**src/rtl/pattern_blinker_pkg.sv**
```systemverilog
// Shared types and constants for the pattern blinker: FSM state encoding,
// speed encoding and the tick-duration helper.
package pattern_blinker_pkg;

  typedef enum logic [2:0] {
    IDLE,
    FETCH,
    ON,
    OFF,
    FINISH
  } blink_state_t;

  localparam int unsigned SPEED_W = 2;

  // Each speed step halves the ON/OFF durations.
  localparam logic [SPEED_W-1:0] SPEED_X1 = 2'd0;
  localparam logic [SPEED_W-1:0] SPEED_X2 = 2'd1;
  localparam logic [SPEED_W-1:0] SPEED_X4 = 2'd2;
  localparam logic [SPEED_W-1:0] SPEED_X8 = 2'd3;

  // Duration in cycles for a base tick count at a given speed, never below 1.
  function automatic int unsigned scaled_ticks(input int unsigned base,
                                               input logic [SPEED_W-1:0] spd);
    int unsigned t;
    case (spd)
      SPEED_X1: t = base;
      SPEED_X2: t = base >> 1;
      SPEED_X4: t = base >> 2;
      SPEED_X8: t = base >> 3;
      default:  t = base >> 3;
    endcase
    return (t == 0) ? 1 : t;
  endfunction

endpackage

```
**src/rtl/pattern_blinker_onehot_decoder.sv**
```systemverilog
// LED index to one-hot drive; indices >= N_LEDS and bits >= N_LEDS stay dark.
module onehot_decoder #(
  parameter int unsigned N_LEDS = 4,
  parameter int unsigned LED_W  = 10,
  localparam int unsigned IDX_W = (N_LEDS > 1) ? $clog2(N_LEDS) : 1
) (
  input  logic [IDX_W-1:0] i_idx,
  output logic [LED_W-1:0] o_onehot
);

  always_comb begin
    o_onehot = '0;
    for (int unsigned i = 0; i < N_LEDS; i++) begin
      if (i_idx == IDX_W'(i)) o_onehot[i] = 1'b1;
    end
  end

endmodule

```
**src/rtl/pattern_blinker.sv**
```systemverilog
// Plays a sequence of LED indices fetched from an external pattern memory,
// lighting each one for a speed-scaled ON time followed by a dark OFF gap.
module pattern_blinker
  import pattern_blinker_pkg::*;
#(
  parameter int unsigned N_LEDS    = 4,
  parameter int unsigned LED_W     = 10,
  parameter int unsigned MAX_LEN   = 16,
  parameter int unsigned ON_TICKS  = 25_000_000,
  parameter int unsigned OFF_TICKS = 25_000_000,
  localparam int unsigned IDX_W    = (N_LEDS > 1) ? $clog2(N_LEDS) : 1,
  localparam int unsigned LEN_W    = $clog2(MAX_LEN + 1)
) (
  input  logic               clk,
  input  logic               reset,
  input  logic               start,
  input  logic               abort,
  input  logic [LEN_W-1:0]   length,
  input  logic [SPEED_W-1:0] speed,
  input  logic [IDX_W-1:0]   idx_in,
  output logic [LEN_W-1:0]   addr,
  output logic [LED_W-1:0]   led_out,
  output logic               busy,
  output logic               done
);

  localparam int unsigned MAX_TICKS = (ON_TICKS > OFF_TICKS) ? ON_TICKS : OFF_TICKS;
  localparam int unsigned CNT_W     = (MAX_TICKS > 1) ? $clog2(MAX_TICKS) : 1;
  localparam logic [LEN_W-1:0] MAX_LEN_L = LEN_W'(MAX_LEN);

  blink_state_t       r_state, w_state_nxt;
  logic [LEN_W-1:0]   r_addr, w_addr_nxt;
  logic [LEN_W-1:0]   r_len, w_len_nxt, w_len_clamped;
  logic [SPEED_W-1:0] r_speed, w_speed_nxt;
  logic [IDX_W-1:0]   r_idx, w_idx_nxt;
  logic [CNT_W-1:0]   r_cnt, w_cnt_nxt, w_on_load, w_off_load;
  logic [LED_W-1:0]   r_led, w_led_nxt, w_onehot;
  logic               r_busy, r_done;

  // Counter holds remaining cycles minus one, so a load of 0 gives one cycle.
  assign w_on_load     = CNT_W'(scaled_ticks(ON_TICKS, r_speed) - 1);
  assign w_off_load    = CNT_W'(scaled_ticks(OFF_TICKS, r_speed) - 1);
  assign w_len_clamped = (length > MAX_LEN_L) ? MAX_LEN_L : length;

  onehot_decoder #(
    .N_LEDS (N_LEDS),
    .LED_W  (LED_W)
  ) u_decoder (
    .i_idx    (w_idx_nxt),
    .o_onehot (w_onehot)
  );

  always_ff @(posedge clk or posedge reset) begin
    if (reset) begin
      r_state <= IDLE;
      r_addr  <= '0;
      r_len   <= '0;
      r_speed <= '0;
      r_idx   <= '0;
      r_cnt   <= '0;
      r_led   <= '0;
      r_busy  <= 1'b0;
      r_done  <= 1'b0;
    end else begin
      r_state <= w_state_nxt;
      r_addr  <= w_addr_nxt;
      r_len   <= w_len_nxt;
      r_speed <= w_speed_nxt;
      r_idx   <= w_idx_nxt;
      r_cnt   <= w_cnt_nxt;
      r_led   <= w_led_nxt;
      r_busy  <= (w_state_nxt != IDLE);
      r_done  <= (w_state_nxt == FINISH);
    end
  end

  always_comb begin
    w_state_nxt = r_state;
    w_addr_nxt  = r_addr;
    w_len_nxt   = r_len;
    w_speed_nxt = r_speed;
    w_idx_nxt   = r_idx;
    w_cnt_nxt   = (r_cnt != '0) ? r_cnt - 1'b1 : r_cnt;

    case (r_state)
      IDLE: begin
        if (start && !abort) begin
          w_len_nxt   = w_len_clamped;
          w_speed_nxt = speed;
          w_addr_nxt  = '0;
          w_cnt_nxt   = '0;
          w_state_nxt = (w_len_clamped == '0) ? FINISH : FETCH;
        end
      end
      FETCH: begin
        w_idx_nxt   = idx_in;
        w_cnt_nxt   = w_on_load;
        w_state_nxt = ON;
      end
      ON: begin
        if (r_cnt == '0) begin
          w_cnt_nxt   = w_off_load;
          w_state_nxt = OFF;
        end
      end
      OFF: begin
        if (r_cnt == '0) begin
          w_cnt_nxt = '0;
          if (r_addr + LEN_W'(1) == r_len) begin
            w_state_nxt = FINISH;
          end else begin
            w_addr_nxt  = r_addr + LEN_W'(1);
            w_state_nxt = FETCH;
          end
        end
      end
      FINISH: begin
        w_cnt_nxt   = '0;
        w_state_nxt = IDLE;
      end
      default: begin
        w_cnt_nxt   = '0;
        w_state_nxt = IDLE;
      end
    endcase

    if (abort) begin
      w_state_nxt = IDLE;
      w_addr_nxt  = '0;
      w_cnt_nxt   = '0;
    end

    w_led_nxt = (w_state_nxt == ON) ? w_onehot : '0;
  end

  assign addr    = r_addr;
  assign led_out = r_led;
  assign busy    = r_busy;
  assign done    = r_done;

endmodule
```
**config.mk**
```make
export PLATFORM = ihp-sg13g2
export DESIGN_NAME = pattern_blinker
export DESIGN_NICKNAME = d
export VERILOG_FILES = /design/src/rtl/pattern_blinker_pkg.sv /design/src/rtl/pattern_blinker_onehot_decoder.sv /design/src/rtl/pattern_blinker.sv
export SDC_FILE = /design/constraint.sdc
export NUM_CORES = 1
export LEC_CHECK = 0
export BUFFER_PORTS_ARGS = -buffer_cell sg13g2_buf_4
export CELL_PAD_IN_SITES_DETAIL_PLACEMENT = 1
export CELL_PAD_IN_SITES_GLOBAL_PLACEMENT = 1
export CORE_MARGIN = 24
export CORE_UTILIZATION = 48
export CTS_BUF_LIST = sg13g2_buf_8
export DETAILED_ROUTE_END_ITERATION = 10
export HOLD_SLACK_MARGIN = 0.1
export PLACE_DENSITY_LB_ADDON = 0.1
export SLEW_MARGIN = 30
export SYNTH_ARGS = -nofsm -noshare
export SYNTH_HDL_FRONTEND = slang
export SYNTH_SLANG_ARGS = --single-unit
```
**constraint.sdc**
```tcl
create_clock -name clk -period 1.7 [get_ports clk]
set_input_delay 0.085 -clock clk [delete_from_list [all_inputs] [get_ports clk]]
set_output_delay 0.085 -clock clk [all_outputs]
set_load 0.005 [all_outputs]
```
==> results of run 1 <==
[power by group through the flow]
stage,clock network (mW),logic [mW],registers [mW]
after floorplan,0,0.998,2.05
after global placement,0,1.24,2.08
after detailed placement,0,1.27,2.10
after CTS,0.683,1.30,2.08
after global routing,0.727,1.47,2.12
final,0.668,1.33,2.09
[metal layers]
metal | global-route usage, % | vias up
Metal1 | - | 1109
Metal2 | 16.82 | 1007
Metal3 | 8.761 | 24
Metal4 | 0 | 0
Metal5 | 0 | -
[registers in the layout (all words and copies together) (netlist names)]
register	cells
addr	5
r_state	2
r_cnt	25
r_speed	2
led_out	4
r_len	5
r_idx	2
done	1
busy	1
[layout make-up]
| class | count | area (sq um) | share of cell area (%) |
|---|---|---|---|
| timing repair buffer | 50 | 604.2 | 11.38 |
| inverter | 10 | 54.43 | 1.025 |
| tie | 6 | 43.55 | 0.8200 |
| clock inverter | 1 | 5.443 | 0.1025 |
| clock buffer | 9 | 212.3 | 3.997 |
| sequential | 47 | 2302 | 43.35 |
| multi-input combinational | 205 | 2088 | 39.32 |
[cells in the mapped netlist]
cell | n | area [sq um]
inv_1 | 10 | 54.43
and2_1 | 4 | 36.29
tielo | 1 | 7.258
mux2_1 | 3 | 54.43
nor4_2 | 2 | 43.55
a221oi_1 | 5 | 72.58
xnor2_1 | 12 | 174.2
nand4_1 | 7 | 76.20
and3_1 | 1 | 12.70
nor2_2 | 1 | 10.89
nand3b_1 | 1 | 12.70
buf_2 | 2 | 18.14
a21oi_1 | 6 | 54.43
nand2_1 | 16 | 116.1
and4_1 | 2 | 29.03
or2_1 | 1 | 9.072
dfrbpq_1 | 47 | 2302
nand3_1 | 13 | 117.9
and4_2 | 1 | 16.33
nand2b_1 | 16 | 145.2
nor2b_1 | 14 | 127.0
nor2_1 | 12 | 87.09
buf_8 | 1 | 23.59
o21ai_1 | 48 | 435.5
buf_1 | 11 | 79.83
or3_2 | 1 | 14.52
a21oi_2 | 1 | 14.52
or2_2 | 1 | 10.89
xor2_1 | 8 | 116.1
nor3_1 | 22 | 199.6
nor4_1 | 7 | 76.20
[path summary, 6_finish.rpt]
path	startpoint	endpoint	cells past startpoint	slack (ps)
worst max-delay path	r_cnt[21]	r_cnt[24]	7	120
worst min register to register	r_len[2]	r_len[2]	2	300
worst max register to register	r_cnt[21]	r_cnt[24]	7	120
min in group asynchronous	reset	r_cnt[18]	2	240
worst min-delay path	length[4]	r_len[4]	2	120
max in group asynchronous	reset	r_cnt[9]	4	930
[cell usage in the layout (no fill, tap or decap), types with 3 or more instances in the layout]
cell / Yosys / final
buf_1: 11 / 17
nor4_1: 7 / 6
inv_1: 10 / 11
nand4_1: 7 / 7
nor3_1: 22 / 20
buf_8: 1 / 9
nor2_1: 12 / 12
tielo: 1 / 6
nor4_2: 2 / 3
a221oi_1: 5 / 5
nand2b_1: 16 / 16
buf_4: 0 / 24
and2_1: 4 / 4
dlygate4sd3_1: 0 / 7
a21oi_1: 6 / 6
nand3_1: 13 / 13
o21ai_1: 48 / 48
mux2_1: 3 / 3
nand2_1: 16 / 16
xor2_1: 8 / 8
dfrbpq_1: 47 / 47
xnor2_1: 12 / 12
nor2b_1: 14 / 14
[kinds of logic after synthesis]
| logic type | Yosys count | share of synthesized area [%] |
|---|---|---|
| AOI/OAI and AO/OA | 60 | 12.68 |
| xor gates and xnor gates | 20 | 6.382 |
| buffers and inverters | 24 | 3.869 |
| DFF | 47 | 50.62 |
| muxes | 3 | 1.197 |
| other | 1 | 0.1596 |
| and+or+nand+nor | 122 | 25.09 |
[worst reg2reg max path, stage by stage, from the launching register on]
cell	delay, ps
dfrbpq_1	210
nor4_1	300
and4_1	270
nand4_1	150
a21oi_2	110
buf_1	190
nand3_1	150
o21ai_1	60
[metrics by stage]
stage | hold WS (ps) | total power [mW] | util (%) | setup WS [ps] | instance area (sq um)
after CTS | 117.3 | 4.063 | 57.45 | 122.0 | 5264
final | 124.7 | 4.087 | 57.96 | 120.0 | 5311
after global routing | 119.4 | 4.311 | 57.96 | 10.88 | 5311
after detailed placement | 255.4 | 3.369 | 53.82 | 122.2 | 4932
after global placement | 247.6 | 3.328 | 53.82 | 141.2 | 4932
after floorplan | 164.6 | 3.045 | - | 371.1 | 4585
[what timing repair did]
action | CTS | global route
gates resized for setup | 0 | 4
setup buffers | 0 | 2
endpoints found under the hold margin | 8 | 0
endpoints found under the setup margin | 0 | 8
hold buffers | 7 | 0
==> impl_metrics.py, run 1 <==
metrics = {
    "final_layout": {
        "nNetsFinal": 342,
        "final_layout_size_suffix_gt1_share_pct": 14.02,
        "area_growth_pct": 16.75,
        "nFillCells": 592,
        "final_cells": 328,
        "diodes": 0,
    },
    "die": {
        "initial_core_util_pct": 49.64,
        "dieArea_sq_mm": 0.02113,
        "die_w_um": 145.3,
        "tap_cells": 0,
        "rows": 25,
        "core_sq_mm": 0.009163,
        "die_h_um": 145.3,
        "io_pins": 30,
    },
    "global_routing": {
        "grt_usage_pct": 6.154,
        "first_global_vias": 2283,
        "grt_max_degree": 9,
        "gr-total-overflow": 0,
        "antenna_found_initial": 0,
        "grt_pass1_wl_mm": 14.78,
    },
    "power": {
        "power.internal_mw": 2.864,
        "seq_power_share_pct": 51.2,
        "power_density_mw_per_mm2": 769.5,
        "p_comb_share_pct": 32.5,
        "p_sw_share_pct": 29.92,
        "switchingPower_mw": 1.223,
        "vdd_drop_max_uv": 5092,
        "p_leak_nw": 241.1,
        "clock_power_share_pct": 16.3,
    },
    "sta": {
        "fmax_ghz": 0.6329,
        "slew_headroom_pct": 85.78,
        "hold_violations": 0,
        "drv_slew": 0,
        "rsz0062_at_grt": "no",
        "finalCritPeriodShare_pct": 92.94,
        "final.min_clock_period_ps": 1580,
        "drv_fanout": 0,
        "fin_setup_tns_ps": 0,
        "skew_ps": 5.525,
        "max_slew.worst_pin.slew_ps": 356.5,
        "finalSetupViolCount": 0,
    },
    "place": {
        "io_buffers": 23,
        "place_congestion": 0.4731,
        "dpl.cell_count": 309,
        "dp_hpwl_mm": 7.002,
    },
    "yosys": {
        "ys_types": 31,
        "syn_inst": 277,
        "syn-cell-area_sq_mm": 0.004549,
        "ys_seq_area_share_pct": 50.62,
        "ys_warn_count": 1,
        "avgSynthCellArea_sq_um": 16.42,
        "ys_seq_elements": 47,
    },
    "setup_path": {
        "crit_type": "reg -> reg",
        "crit_fanout": 8,
        "startpoint_type": "flip-flop",
        "path_delay_family": "simple AND/OR/NAND/NOR gates",
        "cp.arrival_ps": 1620,
        "critPathSlowestCell": "nor4_1",
        "critical_path.max_stage_delay_ps": 300,
        "cp.required_ps": 1740,
        "crit_chain": "nor4_1 -> and4_1 -> nand4_1 -> a21oi_2 -> buf_1 -> nand3_1 -> o21ai_1",
        "worst_setup_path_end_kind": "flip-flop",
        "worstPathBufferInverterCount": 1,
    },
    "clock_tree": {
        "cts_tree": "done",
        "root_buffer": "buf_8",
        "path_clk_slew_ps": 30,
        "clkSinkCount": 47,
        "clk_latency_ps": 180,
        "cts-buffers-inserted": 9,
        "htree_levels": 3,
        "cts.path.max_buffers": 2,
    },
    "routing": {
        "drt_iter0_markers": 159,
        "drtAntennaViolNets": 0,
        "route.metal4.wl_um": 139,
        "drt_first_pass_iters": 4,
        "vias": 2140,
        "totalWireLength_mm": 9.231,
        "drcViolationCount": 0,
        "routed-wl-metal3_mm": 3.771,
        "wl_metal2_mm": 5.320,
        "wl_per_cell_um": 28.14,
        "top_layer_used": "Metal4",
        "vias_per_cell": 6.524,
    },
    "min_path": {
        "min_path_type": "in -> reg",
    },
    "job": {
        "drv_cap": 0,
    },
    "run_status": {
        "status": "complete, no violations",
    },
}
No activity file was read; power rests on OpenSTA's default activity.
==> run 2, diff against run 1 <==
- CORE_MARGIN: 24 -> 22
==> impl_metrics.py, run 2 (synthesized netlist as in run 1, its figures left out) <==
metrics = {
    "run_status": {
        "status": "complete, no violations",
    },
    "job": {
        "drv_cap": 0,
    },
    "power": {
        "p_leak_nw": 237.4,
        "p_total_mw": 4.041,
        "seq_power_share_pct": 51.4,
        "clock_power_share_pct": 16.4,
        "switchingPower_mw": 1.173,
        "p_sw_share_pct": 29.04,
        "power.internal_mw": 2.867,
        "p_comb_share_pct": 32.2,
        "vdd_drop_max_uv": 3882,
        "power_density_mw_per_mm2": 759.3,
    },
    "setup_path": {
        "crit_start": "r_cnt[0]",
        "crit_chain": "nor4_2 -> and3_1 -> nand4_1 -> a21oi_2 -> buf_1 -> nand3_1 -> o21ai_1",
        "crit_type": "reg -> reg",
        "startpoint_type": "flip-flop",
        "r2r-start": "r_cnt[0]",
        "critPathSlowestCell": "and3_1",
        "crit_fanout": 8,
        "critical_path.max_stage_delay_ps": 260,
        "worst_setup_path_end_kind": "flip-flop",
        "cp.arrival_ps": 1620,
        "cp.required_ps": 1740,
    },
    "routing": {
        "route.metal4.wl_um": 141,
        "drt_iter0_markers": 87,
        "wl_metal2_mm": 4.974,
        "vias": 2108,
        "wl_per_cell_um": 26.28,
        "drt_first_pass_iters": 4,
        "routed-wl-metal3_mm": 3.636,
        "drcViolationCount": 0,
        "vias_per_cell": 6.330,
        "totalWireLength_mm": 8.752,
        "drtAntennaViolNets": 0,
    },
    "final_layout": {
        "area_growth_pct": 16.99,
        "final_cell_mix": "o21ai_1 (48), dfrbpq_1 (47), buf_4 (24), buf_1 (24), nor3_1 (22)",
        "layout_commonest_cell": "o21ai_1",
        "final_layout_size_suffix_gt1_share_pct": 12.61,
        "diodes": 0,
        "nNetsFinal": 347,
        "regMostFlops": "r_cnt",
        "fin_util_pct": 58.08,
        "largest_reg_flops": 25,
    },
    "die": {
        "io_pins": 30,
        "initial_core_util_pct": 49.64,
        "dieArea_sq_mm": 0.01998,
        "die_h_um": 141.3,
        "die_w_um": 141.3,
        "tap_cells": 0,
        "core_sq_mm": 0.009163,
        "rows": 25,
    },
    "global_routing": {
        "gr-total-overflow": 0,
        "grt_pass1_wl_mm": 13.52,
        "antenna_found_initial": 0,
        "grt_usage_pct": 6.163,
        "first_global_vias": 2191,
        "grt_max_degree": 9,
    },
    "clock_tree": {
        "cts-buffers-inserted": 9,
        "cts_tree": "done",
        "path_clk_slew_ps": 30,
        "htree_levels": 3,
        "clk_latency_ps": 170,
        "cts.path.max_buffers": 2,
        "root_buffer": "buf_8",
        "clkSinkCount": 47,
    },
    "sta": {
        "hold_violations": 0,
        "slew_headroom_pct": 85.11,
        "final.min_clock_period_ps": 1572,
        "fin_setup_tns_ps": 0,
        "finalCritPeriodShare_pct": 92.49,
        "finalSetupViolCount": 0,
        "holdWs_ps": 104.9,
        "skew_ps": 2.690,
        "drv_slew": 0,
        "max_slew.worst_pin.slew_ps": 373.2,
        "rsz0062_at_grt": "no",
        "fmax_ghz": 0.6360,
        "drv_fanout": 0,
    },
    "place": {
        "dp_hpwl_mm": 6.735,
        "place_congestion": 0.4880,
        "io_buffers": 23,
    },
    "min_path": {
        "min_path_type": "in -> reg",
        "hp-start": "speed[0]",
    },
}
==> run 2: final cells by class <==
cell class	count	area, sq um
multi-input combinational	205	2074
clock buffer	9	212.3
inverter	10	54.43
sequential	47	2302
tie	6	43.55
timing repair buffer	55	629.6
fill	607	3841
clock inverter	1	5.443
==> run 2: worst paths after layout <==
path	endpoint	slack, ps	cells past startpoint
hold / removal	r_speed[0]	100	3
max in group asynchronous	r_cnt[20]	970	4
setup / recovery	r_cnt[24]	130	7
setup reg to reg	r_cnt[24]	130	7
min in group asynchronous	addr[4]	270	2
hold reg to reg	r_len[2]	300	2
==> run 2: worst max-delay path: cells and delay by family, from the launching register on <==
| kind | cells | cell delay [ps] |
|---|---|---|
| and+or+nand+nor | 4 | 830 |
| DFF | 1 | 220 |
| AOI/OAI and AO/OA | 2 | 200 |
| buffers and inverters | 1 | 190 |
==> run 2: through the flow <==
step	setup slack [ps]	cell area, sq um	cells
floorplan	371.1	4585	282
global placement	148.1	4973	315
detailed placement	118.4	4973	315
CTS	107.9	5289	331
global route	0.5609	5322	333
finish	127.7	5322	333
==> run 2: power groups by stage <==
| stage | clock network [mW] | registers (mW) | logic, mW |
|---|---|---|---|
| floorplan | 0 | 2.05 | 0.998 |
| global placement | 0 | 2.08 | 1.25 |
| detailed placement | 0 | 2.09 | 1.28 |
| CTS | 0.677 | 2.08 | 1.30 |
| global route | 0.713 | 2.10 | 1.45 |
| finish | 0.662 | 2.08 | 1.30 |
==> run 2: layer usage <==
layer	share of wire, %	GRT usage (%)
Metal5	0	0
Metal4	1.6	0
Metal3	42	9.162
Metal2	57	16.41
==> run 2: timing repair <==
| action | 4_1_cts | 5_1_grt |
|---|---|---|
| setup buffers | 0 | 2 |
| endpoints found under the setup margin | 0 | 4 |
| hold endpoints to repair | 7 | 0 |
| hold buffers | 6 | 0 |
| gates resized for setup | 0 | 1 |
==> run 3, diff against run 2 <==
- ABC_AREA: default -> 1
- CORE_UTILIZATION: 48 -> 50
- clock period: 1.7 -> 1.85 ns (I/O delays scaled with it)
==> impl_metrics.py, run 3 <==
metrics = {
    "yosys": {
        "netlist.area_leader.share_pct": 52.44,
        "yosysTopAreaCell": "dfrbpq_1",
        "yosysMostFrequentCell": "dfrbpq_1",
        "ys_warn_count": 1,
        "ys_seq_area_share_pct": 52.44,
        "avgSynthCellArea_sq_um": 15.19,
        "syn-cell-area_sq_mm": 0.004391,
        "synth.area.top_cells": "dfrbpq_1 (52%), o21ai_1 (7.6%), nand2_1 (6.6%)",
        "syn_inst": 289,
        "ys_top_cells_by_count": "dfrbpq_1 (47), nand2_1 (40), o21ai_1 (37)",
        "ys_types": 24,
        "ys.flop_type": "dfrbpq_1",
        "ys_seq_elements": 47,
    },
    "place": {
        "dp_hpwl_mm": 6.549,
        "placed_cell_area_sq_mm": 0.004783,
        "place_congestion": 0.5022,
        "io_buffers": 23,
        "dp_slack_ps": 171.4,
    },
    "setup_path": {
        "crit_start": "r_cnt[0]",
        "worst_setup_path_end_kind": "flip-flop",
        "cp.required_ps": 1890,
        "worst_r2r_path_depth": 9,
        "r2r-start": "r_cnt[0]",
        "cp-endpoint": "r_cnt[24]",
        "cp.arrival_ps": 1700,
        "crit_type": "reg -> reg",
        "crit_fanout": 7,
        "reg2reg_to": "r_cnt[24]",
        "startpoint_type": "flip-flop",
        "reg2reg_slack_ps": 190,
    },
    "die": {
        "io_pins": 30,
        "initial_core_util_pct": 51.71,
        "die_w_um": 137.7,
        "dieArea_sq_mm": 0.01896,
        "tap_cells": 0,
        "rows": 24,
        "core_sq_mm": 0.008491,
        "die_h_um": 137.7,
    },
    "final_layout": {
        "largest_reg_flops": 25,
        "nFillCells": 567,
        "final_cell_mix": "dfrbpq_1 (47), nand2_1 (40), o21ai_1 (37)",
        "regMostFlops": "r_cnt",
        "area_growth_pct": 15.45,
        "layout_commonest_cell": "dfrbpq_1",
        "diodes": 0,
        "design_area_sq_mm": 0.005069,
        "final_layout_size_suffix_gt1_share_pct": 13.69,
        "nNetsFinal": 350,
    },
    "power": {
        "power_density_mw_per_mm2": 665.5,
        "vdd_drop_max_uv": 3560,
        "p_leak_nw": 210.2,
    },
    "global_routing": {
        "antenna_found_initial": 0,
        "first_global_vias": 2116,
        "grt_usage_pct": 6.204,
        "grt_max_degree": 9,
        "grt_pass1_wl_mm": 13.15,
        "gr-total-overflow": 0,
    },
    "min_path": {
        "hp-start": "length[1]",
        "hold_depth": 3,
        "min_path_type": "in -> reg",
    },
    "clock_tree": {
        "cts-buffers-inserted": 9,
        "clkSinkCount": 47,
        "root_buffer": "buf_8",
        "path_clk_slew_ps": 30,
        "htree_levels": 3,
        "cts.path.max_buffers": 2,
        "cts_setup_buffers": 0,
        "clk_latency_ps": 170,
        "cts_tree": "done",
    },
    "sta": {
        "fin_setup_tns_ps": 0,
        "finalCritPeriodShare_pct": 89.81,
        "finalSetupViolCount": 0,
        "setup_slack_ps": 188.4,
        "rsz0062_at_grt": "no",
        "slew_headroom_pct": 85.87,
        "drv_fanout": 0,
        "final.min_clock_period_ps": 1662,
        "drv_slew": 0,
        "skew_ps": 2.456,
        "max_slew.worst_pin.slew_ps": 354.2,
        "hold_violations": 0,
        "fmax_ghz": 0.6018,
    },
    "routing": {
        "vias": 1917,
        "drt_first_pass_iters": 4,
        "totalWireLength_mm": 8.233,
        "wl_per_cell_um": 24.50,
        "vias_per_cell": 5.705,
        "drcViolationCount": 0,
        "drt_iter0_markers": 85,
        "drtAntennaViolNets": 0,
    },
    "run_status": {
        "status": "complete, no violations",
    },
    "job": {
        "drv_cap": 0,
    },
}
==> run 3: cell count changes after synthesis, moves of 6 or more <==
cell,change
nor3_1,-19
nand2_1,+24
nand4_1,-6
o21ai_1,-11
nor2b_1,-9
nor2_1,+13
a21oi_1,+15
inv_1,+24
==> run 3: repair_timing <==
item	4_1_cts	5_1_grt
hold buffers	4	0
endpoints found under the hold margin	5	0
endpoints found under the setup margin	0	1
gates resized for setup	0	1
==> run 3: how the worst min path moves through the flow <==
stage / to
finish: r_len[1]
global route: r_len[1]
CTS: r_len[1]
detailed placement: r_speed[0]
global placement: r_speed[0]
floorplan: r_state[1]
==> run 3: power by group <==
part	total [mW]	switching, mW	internal, mW
Sequential	1.86	0.111	1.75
Clock	0.606	0.246	0.359
Combinational	0.905	0.529	0.376
Total	3.37	0.887	2.49
==> run 3: kinds of logic (layout without fill, tap and decap cells) <==
family          count (synthesis)  after routing  share of synthesized area (%)
other cells                     1              6                         0.1653
xor+xnor                       18             18                          5.950
simple gates                  120            120                          23.06
compound gates                 58             58                          11.98
buf+inv                        45             87                          6.405
flops                          47             47                          52.44
==> run 3: routing by layer <==
| layer | global-route usage (%) | wire length (um) |
|---|---|---|
| Metal2 | 16.67 | 4691 |
| Metal3 | 9.109 | 3329 |
| Metal4 | 0 | 212 |
| Metal5 | 0 | 0 |
==> run 3: cell type report <==
type	count	area, sq um	area share (%)
repair buffers	43	517.1	10.20
flip-flops and latches	47	2302	45.42
tie cells	6	43.55	0.8590
clock inverters	1	5.443	0.1074
multi-input cells	196	1804	35.58
clock buffers	9	212.3	4.188
inverters	34	185.1	3.651
==> run 3: critical path, cell delays in order (launching register included) <==
cell and delay (ps):
dfrbpq_1 190, nor2_2 110, nand4_1 160, nor3_2 140, nand3_1 140, nor3_2 210, nand3_1 210, nand2_2 120
nand3_1 160, o21ai_1 80
==> run 3: per-stage QoR <==
stage	instances	utilization (%)	hold slack (ps)	power, mW
2_1_floorplan	294	-	171.4	2.536
3_3_place_gp	322	56.32	258.0	2.745
3_5_place_dp	322	56.32	262.2	2.766
4_1_cts	336	59.66	105.8	3.395
5_1_grt	336	59.70	106.0	3.554
6_report	336	59.70	113.7	3.374
